===== src/rtl/speed_ctrl_pkg.sv =====
// Shared types and default constants for the speed ramp sequencer.
package speed_ctrl_pkg;

  typedef enum logic [2:0] {
    IDLE,
    RAMP,
    HOLD,
    BRAKE,
    REVERSE
  } state_t;

  localparam int          DEF_STEP_DIV    = 1000;
  localparam logic [15:0] DEF_STOP_PERIOD = 16'hFFFF;
  localparam logic [15:0] DEF_MIN_PERIOD  = 16'd4;

endpackage


===== src/rtl/ramp_tick.sv =====
// Free-running prescaler that produces the ramp time base.
module ramp_tick #(
  parameter int STEP_DIV = 1000
) (
  input  logic clk,
  input  logic rst_n,
  output logic tick
);

  localparam int CW = (STEP_DIV > 1) ? $clog2(STEP_DIV) : 1;
  localparam logic [CW-1:0] LAST = CW'(STEP_DIV - 1);

  logic [CW-1:0] cnt_q;
  logic [CW-1:0] cnt_d;

  // Tick marks the last count of each period; the counter wraps on it.
  always_comb begin
    tick  = (cnt_q == LAST);
    cnt_d = tick ? '0 : cnt_q + CW'(1);
  end

  // Counter register; only reset clears it, commands never do.
  always_ff @(posedge clk or negedge rst_n) begin
    if (!rst_n) cnt_q <= '0;
    else        cnt_q <= cnt_d;
  end

endmodule


===== src/rtl/speed_ramp_ctrl.sv =====
// Command sequencer for the quadrature speed generator: ramps the period
// toward a target, brakes to standstill and reverses on direction change.
module speed_ramp_ctrl
  import speed_ctrl_pkg::*;
#(
  parameter int          PW          = 16,
  parameter int          STEP_DIV    = DEF_STEP_DIV,
  parameter logic [PW-1:0] STOP_PERIOD = PW'(DEF_STOP_PERIOD),
  parameter logic [PW-1:0] MIN_PERIOD  = PW'(DEF_MIN_PERIOD)
) (
  input  logic          clk,
  input  logic          rst_n,
  input  logic          cmd_valid,
  output logic          cmd_ready,
  input  logic [PW-1:0] cmd_period,
  input  logic          cmd_dir,
  input  logic [PW-1:0] cmd_step,
  output logic [PW-1:0] sq,
  output logic          dir,
  output logic          spd_rst,
  output logic          busy,
  output logic          at_target
);

  state_t        state_q, state_d;
  logic [PW-1:0] sq_q, sq_d;
  logic          dir_q, dir_d;
  logic          spd_rst_q;
  logic          at_target_q;
  logic [PW-1:0] tgt_q, tgt_d;
  logic          tdir_q, tdir_d;
  logic [PW-1:0] stp_q, stp_d;
  logic          stop_req_q, stop_req_d;

  logic          tick;
  logic          accept;
  logic          cmd_stop;
  logic [PW-1:0] cmd_tgt;
  logic [PW-1:0] cmd_stp;

  ramp_tick #(.STEP_DIV(STEP_DIV)) u_tick (
    .clk   (clk),
    .rst_n (rst_n),
    .tick  (tick)
  );

  // One ramp step toward tgt; differences are taken one bit wider so
  // neither direction can wrap or overshoot the target.
  function automatic logic [PW-1:0] rampStep(input logic [PW-1:0] cur,
                                             input logic [PW-1:0] tgt,
                                             input logic [PW-1:0] stp);
    logic [PW:0] diff;
    rampStep = cur;
    if (cur > tgt) begin
      diff     = {1'b0, cur} - {1'b0, tgt};
      rampStep = (diff > {1'b0, stp}) ? cur - stp : tgt;
    end else if (cur < tgt) begin
      diff     = {1'b0, tgt} - {1'b0, cur};
      rampStep = (diff > {1'b0, stp}) ? cur + stp : tgt;
    end
  endfunction

  // Normalise an offered command: zero period means stop, out-of-range
  // periods are clamped, and a zero step still makes progress.
  always_comb begin
    accept   = cmd_valid && cmd_ready;
    cmd_stop = (cmd_period == '0);
    if (cmd_stop)                     cmd_tgt = STOP_PERIOD;
    else if (cmd_period < MIN_PERIOD) cmd_tgt = MIN_PERIOD;
    else if (cmd_period > STOP_PERIOD) cmd_tgt = STOP_PERIOD;
    else                              cmd_tgt = cmd_period;
    cmd_stp = (cmd_step == '0) ? PW'(1) : cmd_step;
  end

  // State register.
  always_ff @(posedge clk or negedge rst_n) begin
    if (!rst_n) state_q <= IDLE;
    else        state_q <= state_d;
  end

  // Next-state and ramp arithmetic; an accepted command always takes
  // priority over a coincident tick, so that tick's step is skipped.
  always_comb begin
    state_d    = state_q;
    sq_d       = sq_q;
    dir_d      = dir_q;
    tgt_d      = tgt_q;
    tdir_d     = tdir_q;
    stp_d      = stp_q;
    stop_req_d = stop_req_q;
    case (state_q)
      IDLE: begin
        if (accept && !cmd_stop) begin
          tgt_d      = cmd_tgt;
          tdir_d     = cmd_dir;
          stp_d      = cmd_stp;
          stop_req_d = 1'b0;
          dir_d      = cmd_dir;
          state_d    = RAMP;
        end
      end
      RAMP: begin
        if (accept) begin
          tgt_d      = cmd_tgt;
          tdir_d     = cmd_dir;
          stp_d      = cmd_stp;
          stop_req_d = cmd_stop;
          if (cmd_dir != dir_q) state_d = BRAKE;
        end else if (tick) begin
          sq_d = rampStep(sq_q, tgt_q, stp_q);
          if (sq_d == tgt_q) state_d = stop_req_q ? BRAKE : HOLD;
        end
      end
      HOLD: begin
        if (accept) begin
          tgt_d      = cmd_tgt;
          tdir_d     = cmd_dir;
          stp_d      = cmd_stp;
          stop_req_d = cmd_stop;
          state_d    = (cmd_stop || cmd_dir != dir_q) ? BRAKE : RAMP;
        end
      end
      BRAKE: begin
        if (tick) begin
          sq_d = rampStep(sq_q, STOP_PERIOD, stp_q);
          if (sq_d == STOP_PERIOD) begin
            if (stop_req_q) begin
              state_d = IDLE;
            end else begin
              state_d = REVERSE;
              dir_d   = tdir_q;
            end
          end
        end
      end
      REVERSE: begin
        state_d = RAMP;
      end
      default: begin
        state_d = IDLE;
      end
    endcase
  end

  // Datapath and registered generator controls; reset and the reversal
  // cycle hold the generator in reset.
  always_ff @(posedge clk or negedge rst_n) begin
    if (!rst_n) begin
      sq_q        <= STOP_PERIOD;
      dir_q       <= 1'b0;
      spd_rst_q   <= 1'b1;
      at_target_q <= 1'b0;
      tgt_q       <= '0;
      tdir_q      <= 1'b0;
      stp_q       <= '0;
      stop_req_q  <= 1'b0;
    end else begin
      sq_q        <= sq_d;
      dir_q       <= dir_d;
      spd_rst_q   <= (state_d == IDLE) || (state_d == REVERSE);
      at_target_q <= (state_d == HOLD);
      tgt_q       <= tgt_d;
      tdir_q      <= tdir_d;
      stp_q       <= stp_d;
      stop_req_q  <= stop_req_d;
    end
  end

  // Status and handshake outputs decoded from the current state.
  always_comb begin
    busy      = (state_q != IDLE);
    cmd_ready = (state_q == IDLE) || (state_q == RAMP) || (state_q == HOLD);
    sq        = sq_q;
    dir       = dir_q;
    spd_rst   = spd_rst_q;
    at_target = at_target_q;
  end

endmodule


===== config.mk =====
export PLATFORM = ihp-sg13g2
export DESIGN_NAME = speed_ramp_ctrl
export DESIGN_NICKNAME = d
export VERILOG_FILES = /design/src/rtl/speed_ctrl_pkg.sv /design/src/rtl/ramp_tick.sv /design/src/rtl/speed_ramp_ctrl.sv
export SDC_FILE = /design/constraint.sdc
export NUM_CORES = 1
export LEC_CHECK = 0
export BUFFER_PORTS_ARGS = -buffer_cell sg13g2_buf_2
export CAP_MARGIN = 10
export CORE_MARGIN = 20
export CORE_UTILIZATION = 50
export DETAILED_ROUTE_END_ITERATION = 7
export GPL_TIMING_DRIVEN = 1
export PLACE_DENSITY = 0.7
export SYNTH_ARGS = -nofsm -noshare
export SYNTH_HDL_FRONTEND = slang
export SYNTH_SLANG_ARGS = --single-unit

===== constraint.sdc =====
create_clock -name clk -period 2.7 [get_ports clk]
set_input_delay 0.27 -clock clk [delete_from_list [all_inputs] [get_ports clk]]
set_output_delay 0.27 -clock clk [all_outputs]
set_load 0.02 [all_outputs]

==> flow_summary.toml, run 1 <==
[clocking]
htreeDepth = 4
cts_root_buf = "buf_8"
cts_sinks = 66
clk_path_buf_depth = 2
cts_buffers = 17
insertion_delay_ns = 0.30
cts_tree = "built"
cts.clk_slew.worst_paths_ns = 0.03

[die]
dieArea_mm2 = 0.0483
tapCellCount = 0
rows = 46
start_util = 0.517
core_area_mm2 = 0.0312
num_io_pins = 57
die_h_um = 220
dieWidth_um = 220

[grt]
grt_first_pass_wirelength_mm = 79.6
grt_pass1_vias = 11614
antenna_found_initial = 0
grt_start_max_net_pins = 17
globalRouteTotalUtil = 0.144
grt_overflow = 0

[worst_setup_path]
cp_common_cell = "buf_2"
cp_num_cells = 25
cp_slowest_cell = "dfrbpq_2"
worst_r2r_path_depth = 25
cp_max_fo = 5
worst-path-buf-inv = 9
timing.rr.end = "at_target"
path_class = "reg -> reg"
endpoint_kind = "register"
worstPathRequired_ns = 2.86
cpPeakStageDelay_ns = 0.21
path_delay_family = "compound AO/OA/AOI/OAI gates"
r2r_start = "tgt_q[0]"
cp-endpoint = "at_target"
critPathArrivalTime_ns = 3.42
reg2reg_slack_ns = -0.56
start_kind = "register"
crit_start = "tgt_q[0]"

[drt]
wl_metal2_mm = 23.7
wire_per_inst_um = 28.2
drc_errors = 0
routed_wl_mm = 54.4
drtAntennaViolNets = 0
dr_wl_metal3_mm = 22.5
wl_metal4_mm = 7.97
first_pass_iters = 5
via_per_inst = 6.76
vias = 13047
drt_iter0_markers = 1431

[logic_synthesis]
synth_nets = 1409
yosys.area.top_type = "dfrbpq_1"
syn_area_mm2 = 0.0162
netlist_top_cells_area = "dfrbpq_1 20%, o21ai_1 9.5%, nand2_1 7.0%, xnor2_1 6.2%, nor2_1 5.8%"
syn_area_per_cell_um2 = 11.8
yosysTopAreaCellShare = 0.200
ys_seq_area_frac = 0.200
synth_cell_types = 35
syn_inst = 1373
ys_top_cells_by_count = "169 x o21ai_1, 156 x nand2_1, 128 x nor2_1"
ys_ff_latch = 66
ys.flop_type = "dfrbpq_1"
synth.most_common_cell = "o21ai_1"
synth_warnings = 1

[sta]
worst_slack_ns = -0.564
max_freq_mhz = 306
fin_skew_ns = 0.00476
fin_crit_ns = 3.26
worstMarginPinSlew_ns = 0.364
finalHoldViolCount = 0
slew_violations = 0
rsz0062_at_grt = "true"
slew_headroom = 0.855
setup_viol = 20
timing.final.crit_share = 1.21
drv_fanout = 1

[pwr]
powerDensity_mw_per_mm2 = 527
p_leak_nw = 744
power_mw = 11.4
max-vdd-ir-drop_uv = 12400

[run]
cap_violations = 0

[finish]
regArea_mm2 = 0.00326
antennaDiodeCount = 0
nFillCells = 1586
post-route-util = 0.691
drive_gt1_frac = 0.143
fin_nets = 1955
area_growth_pct = 33.6
multi_input_area_mm2 = 0.0115

[status]
status = "finished with violations"
violations = "max-fanout violations, negative setup slack"

[placed_design]
dp_slack_ns = -0.544
dp_hpwl_mm = 43.0
place_congestion = 0.630
portBuffers = 56

[min_path]
hp-class = "in -> reg"
timing repair:
item | 4_1_cts | 5_1_grt
gates resized for setup | 77 | 60
pin swaps | 75 | 101
cloned | 0 | 0
setup endpoints to repair | 20 | 22
hold buffers | 0 | 0
setup buffers | 56 | 38
worst reg2reg max path: stages (launching register included):
cell      delay, ns
dfrbpq_2       0.21
buf_8          0.09
nor2_2         0.10
a21oi_2        0.11
a221oi_1       0.19
buf_4          0.16
buf_8          0.07
nor3_2         0.04
o21ai_1        0.14
buf_2          0.13
a21oi_2        0.06
nor4_2         0.14
buf_2          0.13
buf_2          0.09
o21ai_1        0.05
o21ai_1        0.09
buf_2          0.13
a221oi_1       0.14
buf_4          0.13
buf_1          0.08
a21o_1         0.11
a22oi_1        0.09
and4_1         0.19
nand3_1        0.13
or3_1          0.19
a221oi_1       0.13
flip-flops by register name, summed over array words and instances (netlist names):
name	flops
sq	16
stop_req_q	1
spd_rst	1
dir	1
state_q	3
tdir_q	1
at_target	1
stp_q	16
u_tick.cnt_q	10
tgt_q	16
cell usage in the layout (no fill, tap or decap), types with 12 or more instances in the layout:
| master | count |
|---|---|
| buf_1 | 463 |
| o21ai_1 | 169 |
| nand2_1 | 149 |
| buf_2 | 141 |
| nor2_1 | 117 |
| inv_1 | 91 |
| a21oi_1 | 83 |
| xnor2_1 | 69 |
| a221oi_1 | 63 |
| dfrbpq_1 | 54 |
| nand3_1 | 48 |
| xor2_1 | 38 |
| a22oi_1 | 36 |
| nand2b_1 | 35 |
| nor3_1 | 35 |
| a21o_1 | 28 |
| buf_8 | 28 |
| nand4_1 | 27 |
| nor4_1 | 22 |
| and2_1 | 21 |
| a21oi_2 | 19 |
| or2_1 | 19 |
| nor2b_1 | 19 |
| buf_16 | 18 |
| mux2_1 | 17 |
| nand3b_1 | 14 |
| buf_4 | 14 |
| nor2_2 | 13 |
| nor4_2 | 13 |
| or3_1 | 13 |
| dfrbpq_2 | 12 |
layer usage:
| layer | part of all wire | vias up | track usage |
|---|---|---|---|
| Metal5 | 0.0042 | - | 0 |
| Metal4 | 0.15 | 28 | 0.0151 |
| Metal3 | 0.41 | 1145 | 0.214 |
| Metal2 | 0.44 | 5869 | 0.366 |
| Metal1 | - | 6005 | - |
metrics by stage:
stage	setup TNS (ns)	cell area, µm²	instances	hold slack [ns]
floorplan	-0.440	16200	1373	0.270
global placement	-6.59	19400	1820	0.281
detailed placement	-7.17	19400	1820	0.292
CTS	-2.72	21000	1905	0.112
global route	-9.15	21600	1931	0.104
finish	-6.15	21600	1931	0.134
report_power, final:
group	total [mW]	switching (mW)	internal, mW
Combinational	8.34	4.53	3.81
Sequential	1.72	0.162	1.56
Clock	1.31	0.410	0.902
worst min path at each step:
stage | startpoint | to | slack (ns) | depth (start not counted)
final | cmd_step[7] | stp_q[7] | 0.13 | 3
after CTS | cmd_step[6] | stp_q[6] | 0.11 | 3
after detailed placement | u_tick.cnt_q[2] | u_tick.cnt_q[2] | 0.29 | 1
after global placement | u_tick.cnt_q[2] | u_tick.cnt_q[2] | 0.28 | 1
after floorplan | u_tick.cnt_q[2] | u_tick.cnt_q[2] | 0.27 | 1
after global routing | cmd_step[6] | stp_q[6] | 0.10 | 3
kinds of logic after synthesis:
logic type | synth area share
buf+inv | 0.105
simple gates | 0.322
mux | 0.0191
compound gates | 0.258
xor+xnor | 0.0962
flops | 0.200
final cells by class:
class | count | share of cell area
sequential | 66 | 0.151
clock inverter | 14 | 0.00353
timing repair buffer | 647 | 0.258
multi-input combinational | 1110 | 0.533
clock buffer | 17 | 0.0347
inverter | 77 | 0.0194
Note: power is estimated with default switching activity, not from simulation.
==> inputs of run 2 (changes only) <==
- CAP_MARGIN: 10 -> 20
- CORE_UTILIZATION: 50 -> 45
- PLACE_DENSITY: 0.7 -> unset
- SKIP_CTS_REPAIR_TIMING: unset -> 1
==> flow_summary.toml, run 2 (synthesis gave the netlist of run 1 again) <==
[clocking]
insertion_delay_ns = 0.31
htreeDepth = 4
cts_root_buf = "buf_8"
cts_sinks = 66
cts.clk_slew.worst_paths_ns = 0.03
clk_path_buf_depth = 2
cts_buffers = 17
cts_tree = "built"

[drt]
drtAntennaViolNets = 0
vias = 12516
wire_per_inst_um = 28.3
via_per_inst = 6.59
routed_wl_mm = 53.7
first_pass_iters = 5
drc_errors = 0
drt_iter0_markers = 1087

[worst_setup_path]
path_delay_family = "simple AND/OR/NAND/NOR gates"
path_class = "reg -> reg"
start_kind = "register"
worst-path-buf-inv = 7
reg2reg_slack_ns = -0.49
crit_chain = "xnor2_1 > buf_2 > buf_1 > nor4_2 > buf_1 > o21ai_1 > buf_2 > buf_1 > a21oi_2 > o21ai_1 > a22oi_1 > and4_1 > and4_2 > a221oi_1 > and2_2 > buf_2 > and3_1 > a221oi_1 > and4_1 > nand4_1 > buf_2 > or3_1 > a221oi_1"
worstPathRequired_ns = 2.87
endpoint_kind = "register"
cp_max_fo = 4
cp_common_cell = "buf_2"
cpPeakStageDelay_ns = 0.22
critPathArrivalTime_ns = 3.36
cp_slowest_cell = "and4_2"
timing.rr.end = "at_target"
worst_r2r_path_depth = 23
r2r_start = "tgt_q[5]"

[sta]
worst_slack_ns = -0.489
setup_viol = 20
slew_headroom = 0.841
setup_tns_ns = -5.54
worstMarginPinSlew_ns = 0.399
fin_skew_ns = 0.0157
fin_crit_ns = 3.19
slew_violations = 0
drv_fanout = 1
finalHoldViolCount = 0
max_freq_mhz = 314
rsz0062_at_grt = "true"
timing.final.crit_share = 1.18

[die]
core_area_mm2 = 0.0350
dieWidth_um = 229
dieArea_mm2 = 0.0526
tapCellCount = 0
die_h_um = 229
num_io_pins = 57
rows = 49
start_util = 0.461

[grt]
globalRouteTotalUtil = 0.130
antenna_found_initial = 0
grt_overflow = 0
grt_pass1_vias = 11585
grt_start_max_net_pins = 17
grt_first_pass_wirelength_mm = 77.7

[pwr]
combPwrFrac = 0.722
p_leak_nw = 976
swShare = 0.451
internal_power_mw = 6.00
max-vdd-ir-drop_uv = 29600
p_sw_mw = 4.94
clockPowerShare = 0.121
powerDensity_mw_per_mm2 = 515
seq_power_share = 0.157

[placed_design]
dp_slack_ns = -0.592
place_congestion = 0.606
portBuffers = 56
dp_hpwl_mm = 43.5

[finish]
fin_nets = 1923
drive_gt1_frac = 0.145
final_cell_mix = "428 x buf_1, 169 x o21ai_1, 151 x nand2_1"
layout_commonest_cell = "buf_1"
regArea_mm2 = 0.00326
multi_input_area_mm2 = 0.0115
nFillCells = 2016
antennaDiodeCount = 0
area_growth_pct = 31.6
post-route-util = 0.607

[run]
cap_violations = 0

[min_path]
holdPathStages = 3
hold-path-endpoint = "stp_q[10]"
worstHoldStart = "cmd_step[10]"
hp-class = "in -> reg"

[status]
violations = "max-fanout violations, negative setup slack"
status = "finished with violations"
==> run 2: cell count changes in the layout (fill, tap and decap cells not counted), sizes merged <==
| cell | previous run | this run |
|---|---|---|
| buf | 664 | 632 |
==> run 2: worst max path at each step <==
stage          slack, ns      from        end  cells after the start
2_1_floorplan      -0.14  tgt_q[6]  at_target                     19
3_3_place_gp       -0.54     sq[1]    spd_rst                     21
3_5_place_dp       -0.59     sq[1]    spd_rst                     21
4_1_cts            -0.61     sq[1]    spd_rst                     21
5_1_grt            -0.56  tgt_q[7]    spd_rst                     23
6_report           -0.49  tgt_q[5]  at_target                     23
==> run 2: worst reg2reg max path, stage delays in order, from the launching register on <==
cell      delay [ns]
dfrbpq_2        0.20
xnor2_1         0.15
buf_2           0.12
buf_1           0.08
nor4_2          0.16
buf_1           0.11
o21ai_1         0.05
buf_2           0.12
buf_1           0.10
a21oi_2         0.11
o21ai_1         0.09
a22oi_1         0.14
and4_1          0.20
and4_2          0.22
a221oi_1        0.10
and2_2          0.13
buf_2           0.09
and3_1          0.09
a221oi_1        0.12
and4_1          0.19
nand4_1         0.12
buf_2           0.12
or3_1           0.13
a221oi_1        0.11
==> run 2: final cells by class <==
cell class / count / share of cell area
timing repair buffer: 615 / 0.248
multi-input combinational: 1110 / 0.540
clock buffer: 17 / 0.0353
clock inverter: 14 / 0.00359
sequential: 66 / 0.153
inverter: 77 / 0.0197
==> run 2: per-stage QoR <==
step	cell area (µm²)	hold slack, ns	cells	power (mW)
2_1_floorplan	16200	0.270	1373	5.96
3_3_place_gp	19400	0.281	1810	8.39
3_5_place_dp	19400	0.297	1810	8.47
4_1_cts	20200	0.125	1841	9.85
5_1_grt	21300	0.103	1899	11.5
6_report	21300	0.145	1899	10.9
==> run 2: power groups by stage <==
stage	sequential, mW	combinational (mW)	clock (mW)
floorplan	1.60	4.36	0
global placement	1.71	6.68	0
detailed placement	1.72	6.75	0
CTS	1.70	6.81	1.34
global route	1.74	8.40	1.39
finish	1.72	7.90	1.32
==> run 2: layer usage <==
layer | wire, µm | vias to the layer above | part of all wire | track usage
Metal5 | 295 | - | 0.0055 | 0.00107
Metal2 | 24100 | 5686 | 0.45 | 0.310
Metal3 | 22900 | 864 | 0.43 | 0.204
Metal1 | - | 5938 | - | -
Metal4 | 6370 | 28 | 0.12 | 0.0169
==> inputs of run 3 (changes only) <==
- CTS_BUF_LIST: unset -> sg13g2_buf_4 sg13g2_buf_8
==> flow_summary.toml, run 3 (synthesis gave the netlist of run 1 again) <==
[sta]
slew_violations = 0
rsz0062_at_grt = "true"
timing.final.crit_share = 1.19
max_freq_mhz = 312
setup_viol = 20
drv_fanout = 1
fin_crit_ns = 3.20
worst_slack_ns = -0.503
hold_slack_ns = 0.210
finalHoldViolCount = 0
fin_skew_ns = 0.0111
setup_tns_ns = -5.82
worstMarginPinSlew_ns = 0.378
slew_headroom = 0.849

[placed_design]
dp_slack_ns = -0.592
dpl-instance-area_mm2 = 0.0194
placed_cells = 1810
place_congestion = 0.606
dp_hpwl_mm = 43.5
portBuffers = 56

[die]
tapCellCount = 0
num_io_pins = 57
rows = 49
core_area_mm2 = 0.0350
start_util = 0.461
dieWidth_um = 229
die_h_um = 229
dieArea_mm2 = 0.0526

[min_path]
hp-class = "in -> reg"

[grt]
grt_start_max_net_pins = 17
grt_pass1_vias = 11542
grt_overflow = 0
globalRouteTotalUtil = 0.129
grt_first_pass_wirelength_mm = 77.3
antenna_found_initial = 0

[clocking]
clk_path_buf_depth = 2
cts_buffers = 17
cts_root_buf = "buf_8"
cts_sinks = 66
htreeDepth = 4
cts_tree = "built"
insertion_delay_ns = 0.24
cts.clk_slew.worst_paths_ns = 0.03

[worst_setup_path]
endpoint_kind = "register"
cp_max_fo = 5
critPathArrivalTime_ns = 3.30
start_kind = "register"
path_class = "reg -> reg"
worstPathRequired_ns = 2.80

[finish]
antennaDiodeCount = 0
instances_no_fill = 1895
fin_nets = 1919
fin_area_mm2 = 0.0209
layout_commonest_cell = "buf_1"
final_cell_mix = "432 x buf_1, 169 x o21ai_1, 151 x nand2_1"
drive_gt1_frac = 0.141
post-route-util = 0.596
area_growth_pct = 29.2

[drt]
wl_metal4_mm = 6.03
drt_iter0_markers = 1104
first_pass_iters = 5
wire_per_inst_um = 28.1
drtAntennaViolNets = 0
routed_wl_mm = 53.2
wl_metal2_mm = 24.1
via_per_inst = 6.57
dr_wl_metal3_mm = 22.8
drc_errors = 0
vias = 12446

[run]
cap_violations = 0

[pwr]
max-vdd-ir-drop_uv = 20200
powerDensity_mw_per_mm2 = 501
p_leak_nw = 983
power_mw = 10.5

[status]
status = "finished with violations"
violations = "max-fanout violations, negative setup slack"
## run 3: final timing paths
kind,startpoint,slack (ns),end,cells after the start
hold / removal,cmd_step[9],0.21,stp_q[9],3
setup / recovery,tgt_q[6],-0.50,at_target,20
min in group asynchronous,rst_n,0.49,stp_q[1],2
setup reg to reg,tgt_q[6],-0.50,at_target,20
max in group asynchronous,rst_n,1.86,dir,3
hold reg to reg,u_tick.cnt_q[2],0.30,u_tick.cnt_q[2],1
## run 3: critical path: stages, from the launching register on
cell,delay [ns]
dfrbpq_2,0.19
buf_1,0.13
xor2_1,0.19
nand2_1,0.09
o21ai_1,0.18
o21ai_1,0.17
a221oi_1,0.22
buf_1,0.14
nand4_1,0.14
nor4_2,0.17
and4_2,0.25
a22oi_1,0.08
buf_4,0.12
and2_2,0.10
a221oi_1,0.18
o21ai_1,0.08
a221oi_1,0.17
nand4_1,0.12
buf_2,0.12
or3_1,0.15
a221oi_1,0.11
## run 3: metal layers
layer   up-vias  share of wire  GRT usage
Metal1     5928              -          -
Metal5        -         0.0053    0.00107
Metal2     5677           0.45      0.310
Metal3      803           0.43      0.205
Metal4       38           0.11     0.0124
## run 3: cell type report
class | count | area (µm²)
Clock inverter | 14 | 76.2
Fill cell | 2077 | 14200
Sequential cell | 66 | 3260
Inverter | 77 | 419
Clock buffer | 17 | 401
Timing Repair Buffer | 611 | 5230
Multi-Input combinational cell | 1110 | 11500
## run 3: where the power goes
group | internal [mW] | switching, mW
clock network | 0.474 | 0.349
logic | 3.56 | 4.35
registers | 1.56 | 0.161
total | 5.59 | 4.86
